==> src/rtl/bsg_dmc_ui_responder.sv <==
// bsg_dmc_ui_responder: memory-controller side of the DMC app (UI) interface.
// Accepts write/read bursts against a small internal beat memory and returns
// read bursts after a fixed, programmable latency.
// Optional feature: define BSG_DMC_UI_RESPONDER_ERR_CHECK_EN to generate the
// sticky error_o flag (wdf_end misuse, illegal command). Undefined: error_o = 0.
module bsg_dmc_ui_responder #(
  parameter int unsigned ui_addr_width_p = 28,
  parameter int unsigned ui_data_width_p = 32,
  parameter int unsigned ui_burst_len_p  = 4,
  parameter int unsigned mem_els_p       = 64,
  parameter int unsigned rd_latency_p    = 3
) (
  input  logic                         clk_i,
  input  logic                         reset_n_i,
  input  logic [ui_addr_width_p-1:0]   app_addr_i,
  input  logic [2:0]                   app_cmd_i,
  input  logic                         app_en_i,
  output logic                         app_rdy_o,
  input  logic                         app_wdf_wren_i,
  input  logic [ui_data_width_p-1:0]   app_wdf_data_i,
  input  logic [ui_data_width_p/8-1:0] app_wdf_mask_i,
  input  logic                         app_wdf_end_i,
  output logic                         app_wdf_rdy_o,
  output logic                         app_rd_data_valid_o,
  output logic [ui_data_width_p-1:0]   app_rd_data_o,
  output logic                         app_rd_data_end_o,
  output logic                         error_o
);

  localparam int unsigned mask_w   = ui_data_width_p / 8;
  localparam int unsigned byte_w   = $clog2(mask_w);
  localparam int unsigned burst_w  = $clog2(ui_burst_len_p);
  localparam int unsigned cnt_w    = (burst_w > 0) ? burst_w : 1;
  localparam int unsigned idx_w    = $clog2(mem_els_p);
  localparam int unsigned lat_w    = (rd_latency_p > 1) ? $clog2(rd_latency_p) : 1;
  localparam int unsigned lat_last = (rd_latency_p > 0) ? rd_latency_p - 1 : 0;
  localparam int unsigned cnt_last = ui_burst_len_p - 1;

  localparam logic [1:0] st_idle    = 2'd0;
  localparam logic [1:0] st_write   = 2'd1;
  localparam logic [1:0] st_rd_wait = 2'd2;
  localparam logic [1:0] st_read    = 2'd3;

  localparam logic [2:0] cmd_write = 3'b000;
  localparam logic [2:0] cmd_read  = 3'b001;

  logic [1:0]                 state_r, state_n;
  logic [cnt_w-1:0]           cnt_r, cnt_n;
  logic [lat_w-1:0]           lat_r, lat_n;
  logic [idx_w-1:0]           base_r, base_n;
  logic                       rdy_r, wdf_rdy_r;
  logic                       rd_valid_r, rd_valid_n;
  logic [ui_data_width_p-1:0] rd_data_r, rd_data_n;
  logic                       rd_end_r, rd_end_n;
  logic [idx_w-1:0]           cmd_base;
  logic [idx_w-1:0]           rd_idx;
  logic [idx_w-1:0]           wr_idx;
  logic                       mem_we;
  logic                       cnt_is_last;
  logic [cnt_w-1:0]           cnt_inc;

  logic [ui_data_width_p-1:0] mem [mem_els_p];

`ifdef BSG_DMC_UI_RESPONDER_ERR_CHECK_EN
  logic error_r, error_n;
  logic unused_addr;
  assign unused_addr = ^app_addr_i;
`else
  logic unused_inputs;
  assign unused_inputs = ^{app_addr_i, app_wdf_end_i};
`endif

  // Burst-aligned beat index of the presented command address, wrapped to memory depth
  assign cmd_base    = idx_w'(app_addr_i >> byte_w) & ~idx_w'(cnt_last);
  assign wr_idx      = base_r + idx_w'(cnt_r);
  assign cnt_is_last = (cnt_r == cnt_w'(cnt_last));
  assign cnt_inc     = cnt_r + cnt_w'(1);

  // Next-state, beat counting, read beat selection and error detection
  always_comb begin
    state_n    = state_r;
    cnt_n      = cnt_r;
    lat_n      = lat_r;
    base_n     = base_r;
    rd_valid_n = 1'b0;
    rd_end_n   = 1'b0;
    rd_data_n  = rd_data_r;
    rd_idx     = base_r;
    mem_we     = 1'b0;
`ifdef BSG_DMC_UI_RESPONDER_ERR_CHECK_EN
    error_n    = error_r;
`endif
    case (state_r)
      st_idle: begin
        if (app_en_i) begin
          if (app_cmd_i == cmd_write) begin
            base_n  = cmd_base;
            cnt_n   = '0;
            state_n = st_write;
          end else if (app_cmd_i == cmd_read) begin
            base_n = cmd_base;
            cnt_n  = '0;
            lat_n  = '0;
            if (rd_latency_p == 0) begin
              state_n    = st_read;
              rd_valid_n = 1'b1;
              rd_end_n   = (ui_burst_len_p == 1);
              rd_idx     = cmd_base;
            end else begin
              state_n = st_rd_wait;
            end
          end else begin
`ifdef BSG_DMC_UI_RESPONDER_ERR_CHECK_EN
            error_n = 1'b1;
`endif
          end
        end
      end
      st_write: begin
        if (app_wdf_wren_i) begin
          mem_we = 1'b1;
          cnt_n  = cnt_inc;
`ifdef BSG_DMC_UI_RESPONDER_ERR_CHECK_EN
          if (app_wdf_end_i != cnt_is_last) error_n = 1'b1;
`endif
          if (cnt_is_last) state_n = st_idle;
        end
      end
      st_rd_wait: begin
        if (lat_r == lat_w'(lat_last)) begin
          state_n    = st_read;
          rd_valid_n = 1'b1;
          rd_end_n   = (ui_burst_len_p == 1);
          rd_idx     = base_r;
        end else begin
          lat_n = lat_r + lat_w'(1);
        end
      end
      default: begin
        // cnt_r is the beat on the bus now; stage the next one
        if (cnt_is_last) begin
          state_n = st_idle;
        end else begin
          cnt_n      = cnt_inc;
          rd_valid_n = 1'b1;
          rd_end_n   = (cnt_inc == cnt_w'(cnt_last));
          rd_idx     = base_r + idx_w'(cnt_inc);
        end
      end
    endcase
    if (rd_valid_n) rd_data_n = mem[rd_idx];
  end

  // FSM state register
  always_ff @(posedge clk_i or negedge reset_n_i) begin
    if (!reset_n_i) state_r <= st_idle;
    else            state_r <= state_n;
  end

  // Burst bookkeeping and registered handshake / read outputs
  always_ff @(posedge clk_i or negedge reset_n_i) begin
    if (!reset_n_i) begin
      cnt_r      <= '0;
      lat_r      <= '0;
      base_r     <= '0;
      rdy_r      <= 1'b1;
      wdf_rdy_r  <= 1'b0;
      rd_valid_r <= 1'b0;
      rd_data_r  <= '0;
      rd_end_r   <= 1'b0;
    end else begin
      cnt_r      <= cnt_n;
      lat_r      <= lat_n;
      base_r     <= base_n;
      rdy_r      <= (state_n == st_idle);
      wdf_rdy_r  <= (state_n == st_write);
      rd_valid_r <= rd_valid_n;
      rd_data_r  <= rd_data_n;
      rd_end_r   <= rd_end_n;
    end
  end

  // Beat memory: cleared on reset, byte-masked writes
  always_ff @(posedge clk_i or negedge reset_n_i) begin
    if (!reset_n_i) begin
      for (int i = 0; i < int'(mem_els_p); i++) mem[i] <= '0;
    end else if (mem_we) begin
      for (int b = 0; b < int'(mask_w); b++) begin
        if (!app_wdf_mask_i[b]) mem[wr_idx][b*8 +: 8] <= app_wdf_data_i[b*8 +: 8];
      end
    end
  end

`ifdef BSG_DMC_UI_RESPONDER_ERR_CHECK_EN
  // Sticky protocol-error flag
  always_ff @(posedge clk_i or negedge reset_n_i) begin
    if (!reset_n_i) error_r <= 1'b0;
    else            error_r <= error_n;
  end
  assign error_o = error_r;
`else
  assign error_o = 1'b0;
`endif

  assign app_rdy_o           = rdy_r;
  assign app_wdf_rdy_o       = wdf_rdy_r;
  assign app_rd_data_valid_o = rd_valid_r;
  assign app_rd_data_o       = rd_data_r;
  assign app_rd_data_end_o   = rd_end_r;

endmodule

==> config.mk <==
export PLATFORM = asap7
export DESIGN_NAME = bsg_dmc_ui_responder
export DESIGN_NICKNAME = d
export VERILOG_FILES = /design/src/rtl/bsg_dmc_ui_responder.sv
export SDC_FILE = /design/constraint.sdc
export NUM_CORES = 2
export LEC_CHECK = 0
export BUFFER_PORTS_ARGS = -buffer_cell BUFx4_ASAP7_75t_R
export CORE_ASPECT_RATIO = 1.4
export CORE_MARGIN = 0.75
export CORE_UTILIZATION = 25
export CORNER = TC
export CTS_CLUSTER_SIZE = 16
export DETAILED_ROUTE_END_ITERATION = 6
export SYNTH_ARGS = -nofsm -noshare
export SYNTH_HDL_FRONTEND = slang
export SYNTH_SLANG_ARGS = --single-unit
==> constraint.sdc <==
# times in ps, capacitances in fF
create_clock -name clk_i -period 320 [get_ports clk_i]
set_input_delay 64 -clock clk_i [delete_from_list [all_inputs] [get_ports clk_i]]
set_output_delay 64 -clock clk_i [all_outputs]
set_load 10 [all_outputs]
==> metrics <==
Slew @ Worst Pin=322 ps; global-route wire length before repair=73900 um; Max Cap Viol=0; crit path time final=436 ps; Ys Warns=1; skew final=about 13 ps; Reg2Reg Launch Point=state_r[0]$_DFF_PN0_; final core utilization=30.0%; IR drop worst, VDD=approximately 10000 uV; Setup crit end kind=register; drt total wl=54500 um; Yosys top cell area share=between 40% and 50%; Area Overhead vs Synth=19.6%; vias=122000; crit path cell chain=BUFx3 -> NOR2x2 -> BUFx6f -> NAND2x2 -> BUFx12f -> BUFx12f -> OA211x2 -> OR3x1 -> NAND2x1 -> OR5x1 -> OA31x2; FF-to-FF path depth=11; critical path class=register to register; Synth Flop Type=DFFASRHQNx1; GRT Total Usage=9.34%; Slew HR=-0.759%; violated checks=slew limit, setup timing; I/O pin total=109; crit path DAT=548 ps; HPWL after DPL=37000 um; M3 wire length=30200 um; H-Tree Level Count=4; routed wl M4=5360 um; Global Route M3 Usage=21.8%; GRT M4 Usage=about 1.5%; total power=34.0 mW; Worst Path Max Fanout=7; Worst Hold Class=input pin to register; Worst R2R End=app_rd_data_o[24]$_DFFE_PN0P_; Synth Cell Area=1600 um2; WHS Path Cells=4; max-slew violations=10; busiest grt layer=M3; post-synthesis sequential area ratio=49.6%; Hold Vio Cnt, Final=0; startpoint types=register; TritonCTS buffer count=156; Core Rows=350; routed length per instance=3.81 um; slowest cell delay on critical path=64 ps; clock root cell=BUFx24; # port buffers=82; hold_sp=app_wdf_data_i[16]; Worst Hold Path EP=mem[880]$_DFFE_PN0P_; CTS Buffer Depth=4; Initial Util=25.1%; vias in the first global route=101000; 1st-pass router iterations=5; fillers=27400; antenna cells=0; die area=6650 um2; largest area contributor in the netlist=DFFASRHQNx1; worst reg-to-reg setup slack=-116 ps; Core Region=6390 um2; Distinct cells, synth=just over 40; Remaining DRCs=0; M2 global-route usage=about a fifth; grt total ovfl=0; top post-synthesis cells by area=DFFASRHQNx1 50%, OA21x2 10%, NAND2x1 9.2%, AO21x1 4.5%, BUFx2 4.2%; antenna viol nets, final=0; count leader, synth=DFFASRHQNx1; worst path required time=431 ps; Final WS setup=-116 ps; initial drt markers=~3000; Mapped Avg Cell Area=0.152 um2; Die Y=96.2 um; Pleak=1710 nW; M2 wire length=17000 um; Period Utilization, post-route=136%; Async SR Flop Fraction=100%; Setup violations, final=2114; #FFs+latches synth=2094; RSZ-0062 raised after global routing=yes; P per Cell Area=approximately 18000 nW/um2; Vias/cell=8.51; slowest CP cell=DFFASRHQNx1; RePlAce Congestion=0.608; Chip Width=69.1 um; CTS tree=built; hold slack=around 28 ps; status=finished with violations; Clk Latency, worst-skew pair=136 ps; Fmax achieved=2290 MHz; largest net degree at the start of global routing=110; clock transition at the registers of the reported paths=roughly 14 ps; CTS sink count=2094; Place WS=-111 ps; Critical Path Most Common Cell=BUFx12f; Cells after Synth=10500; ratio of cells with drive above 1 in the final layout=between 30% and 40%; nets@finish=13300; list of most frequent post-synthesis cells=2094 x DFFASRHQNx1, 1684 x NAND2x1, 1631 x OA21x2, 912 x BUFx2, 827 x AO21x1
[kinds of logic after synthesis]
group                  count (synthesis)  synth area share (%)
XOR/XNOR                               1                0.0100
AO/OA/AOI/OAI                       3733                  25.9
AND/OR/NAND/NOR                     3323                  18.3
flip-flops                          2094                  49.6
buffers and inverters               1345                  6.12
other                                  2               0.00546
[worst max-delay path, delay by kind of cell, from the launching register on]
kind	cells	cell delay, ps
AO/OA/AOI/OAI	2	63
flip-flops	1	64
AND/OR/NAND/NOR	5	154
buffers and inverters	4	112
[what timing repair did]
item | CTS | global route
hold buffers | 129 | 0
endpoints found under the setup margin | 2119 | 2118
pin swaps | 74 | 106
gates resized for setup | 243 | 184
gates cloned | 28 | 20
hold endpoints to repair | 2105 | 0
setup buffers | 92 | 90
[final cells by class]
type	instances	area [um2]	area share, %
timing repair inverter	1	0.0875	0.00457
sequential	2094	794	41.5
clock inverter	2	0.292	0.0152
multi-input combinational	7057	715	37.4
tie	2095	91.6	4.79
timing repair buffer	1693	206	10.7
inverter	166	7.52	0.393
tap	1052	30.7	1.60
clock buffer	160	69.7	3.64
[where the power goes]
part           switching [mW]  internal, mW  total [mW]
Combinational            7.39          7.30        14.7
Clock                    2.91          4.98        7.88
Sequential               1.42          9.96        11.4
[registers in the layout, indices dropped and copies added, names as in the netlist]
register,cells
mem,2048
app_rd_data_o,32
base_r,4
cnt_r,2
lat_r,2
state_r,2
app_rd_data_end_o,1
app_rd_data_valid_o,1
app_rdy_o,1
app_wdf_rdy_o,1
[through the flow]
step                      cells  instance area (um2)  setup TNS [ps]
after floorplan           12600                 1710          -39170
after global placement    13800                 1790         -119158
after detailed placement  13800                 1790         -121259
after CTS                 14200                 1900          -97206
after global routing      14300                 1910         -143578
final                     14300                 1910         -132736
[routing by layer]
| metal | share of wire (%) | up-vias |
|---|---|---|
| M2 | 31 | 72800 |
| M4 | 9.8 | 811 |
| M5 | 3.6 | 18 |
| M7 | 0.072 | - |
| M3 | 55 | 8464 |
| M6 | 0.015 | 10 |
| M1 | - | 39700 |
[placed cells by master, fill, tap and decap left out, types with 10 or more instances in the layout]
cell type,instances
AND2x2,288
AND3x1,223
AND4x1,75
AO21x1,824
AO221x1,154
AO22x1,28
AO32x1,10
AOI211x1,89
AOI21x1,24
AOI22x1,20
BUFx10,15
BUFx12f,98
BUFx2,136
BUFx24,162
BUFx3,699
BUFx4,88
BUFx4f,23
BUFx6f,624
DFFASRHQNx1,2094
INVx1,159
NAND2x1,1599
NAND2x2,87
NOR2x1,489
NOR2x2,10
OA211x2,353
OA21x2,1631
OA222x2,45
OA22x2,324
OA31x2,15
OA33x2,10
OAI21x1,96
OAI22x1,101
OR3x1,474
OR3x2,17
OR4x1,17
OR5x1,17
TIEHIx1,2094
[how the worst max path moves through the flow]
stage	startpoint	to	cells after the start
after floorplan	cnt_r[1]$_DFFE_PN0P_	app_rd_data_o[22]$_DFFE_PN0P_	9
after global placement	cnt_r[0]$_DFFE_PN0P_	app_rd_data_o[13]$_DFFE_PN0P_	9
after detailed placement	cnt_r[0]$_DFFE_PN0P_	app_rd_data_o[13]$_DFFE_PN0P_	9
after CTS	state_r[0]$_DFF_PN0_	app_rd_data_o[24]$_DFFE_PN0P_	9
after global routing	state_r[0]$_DFF_PN0_	app_rd_data_o[15]$_DFFE_PN0P_	11
final	state_r[0]$_DFF_PN0_	app_rd_data_o[24]$_DFFE_PN0P_	11
(Power assumes the default switching activity.)
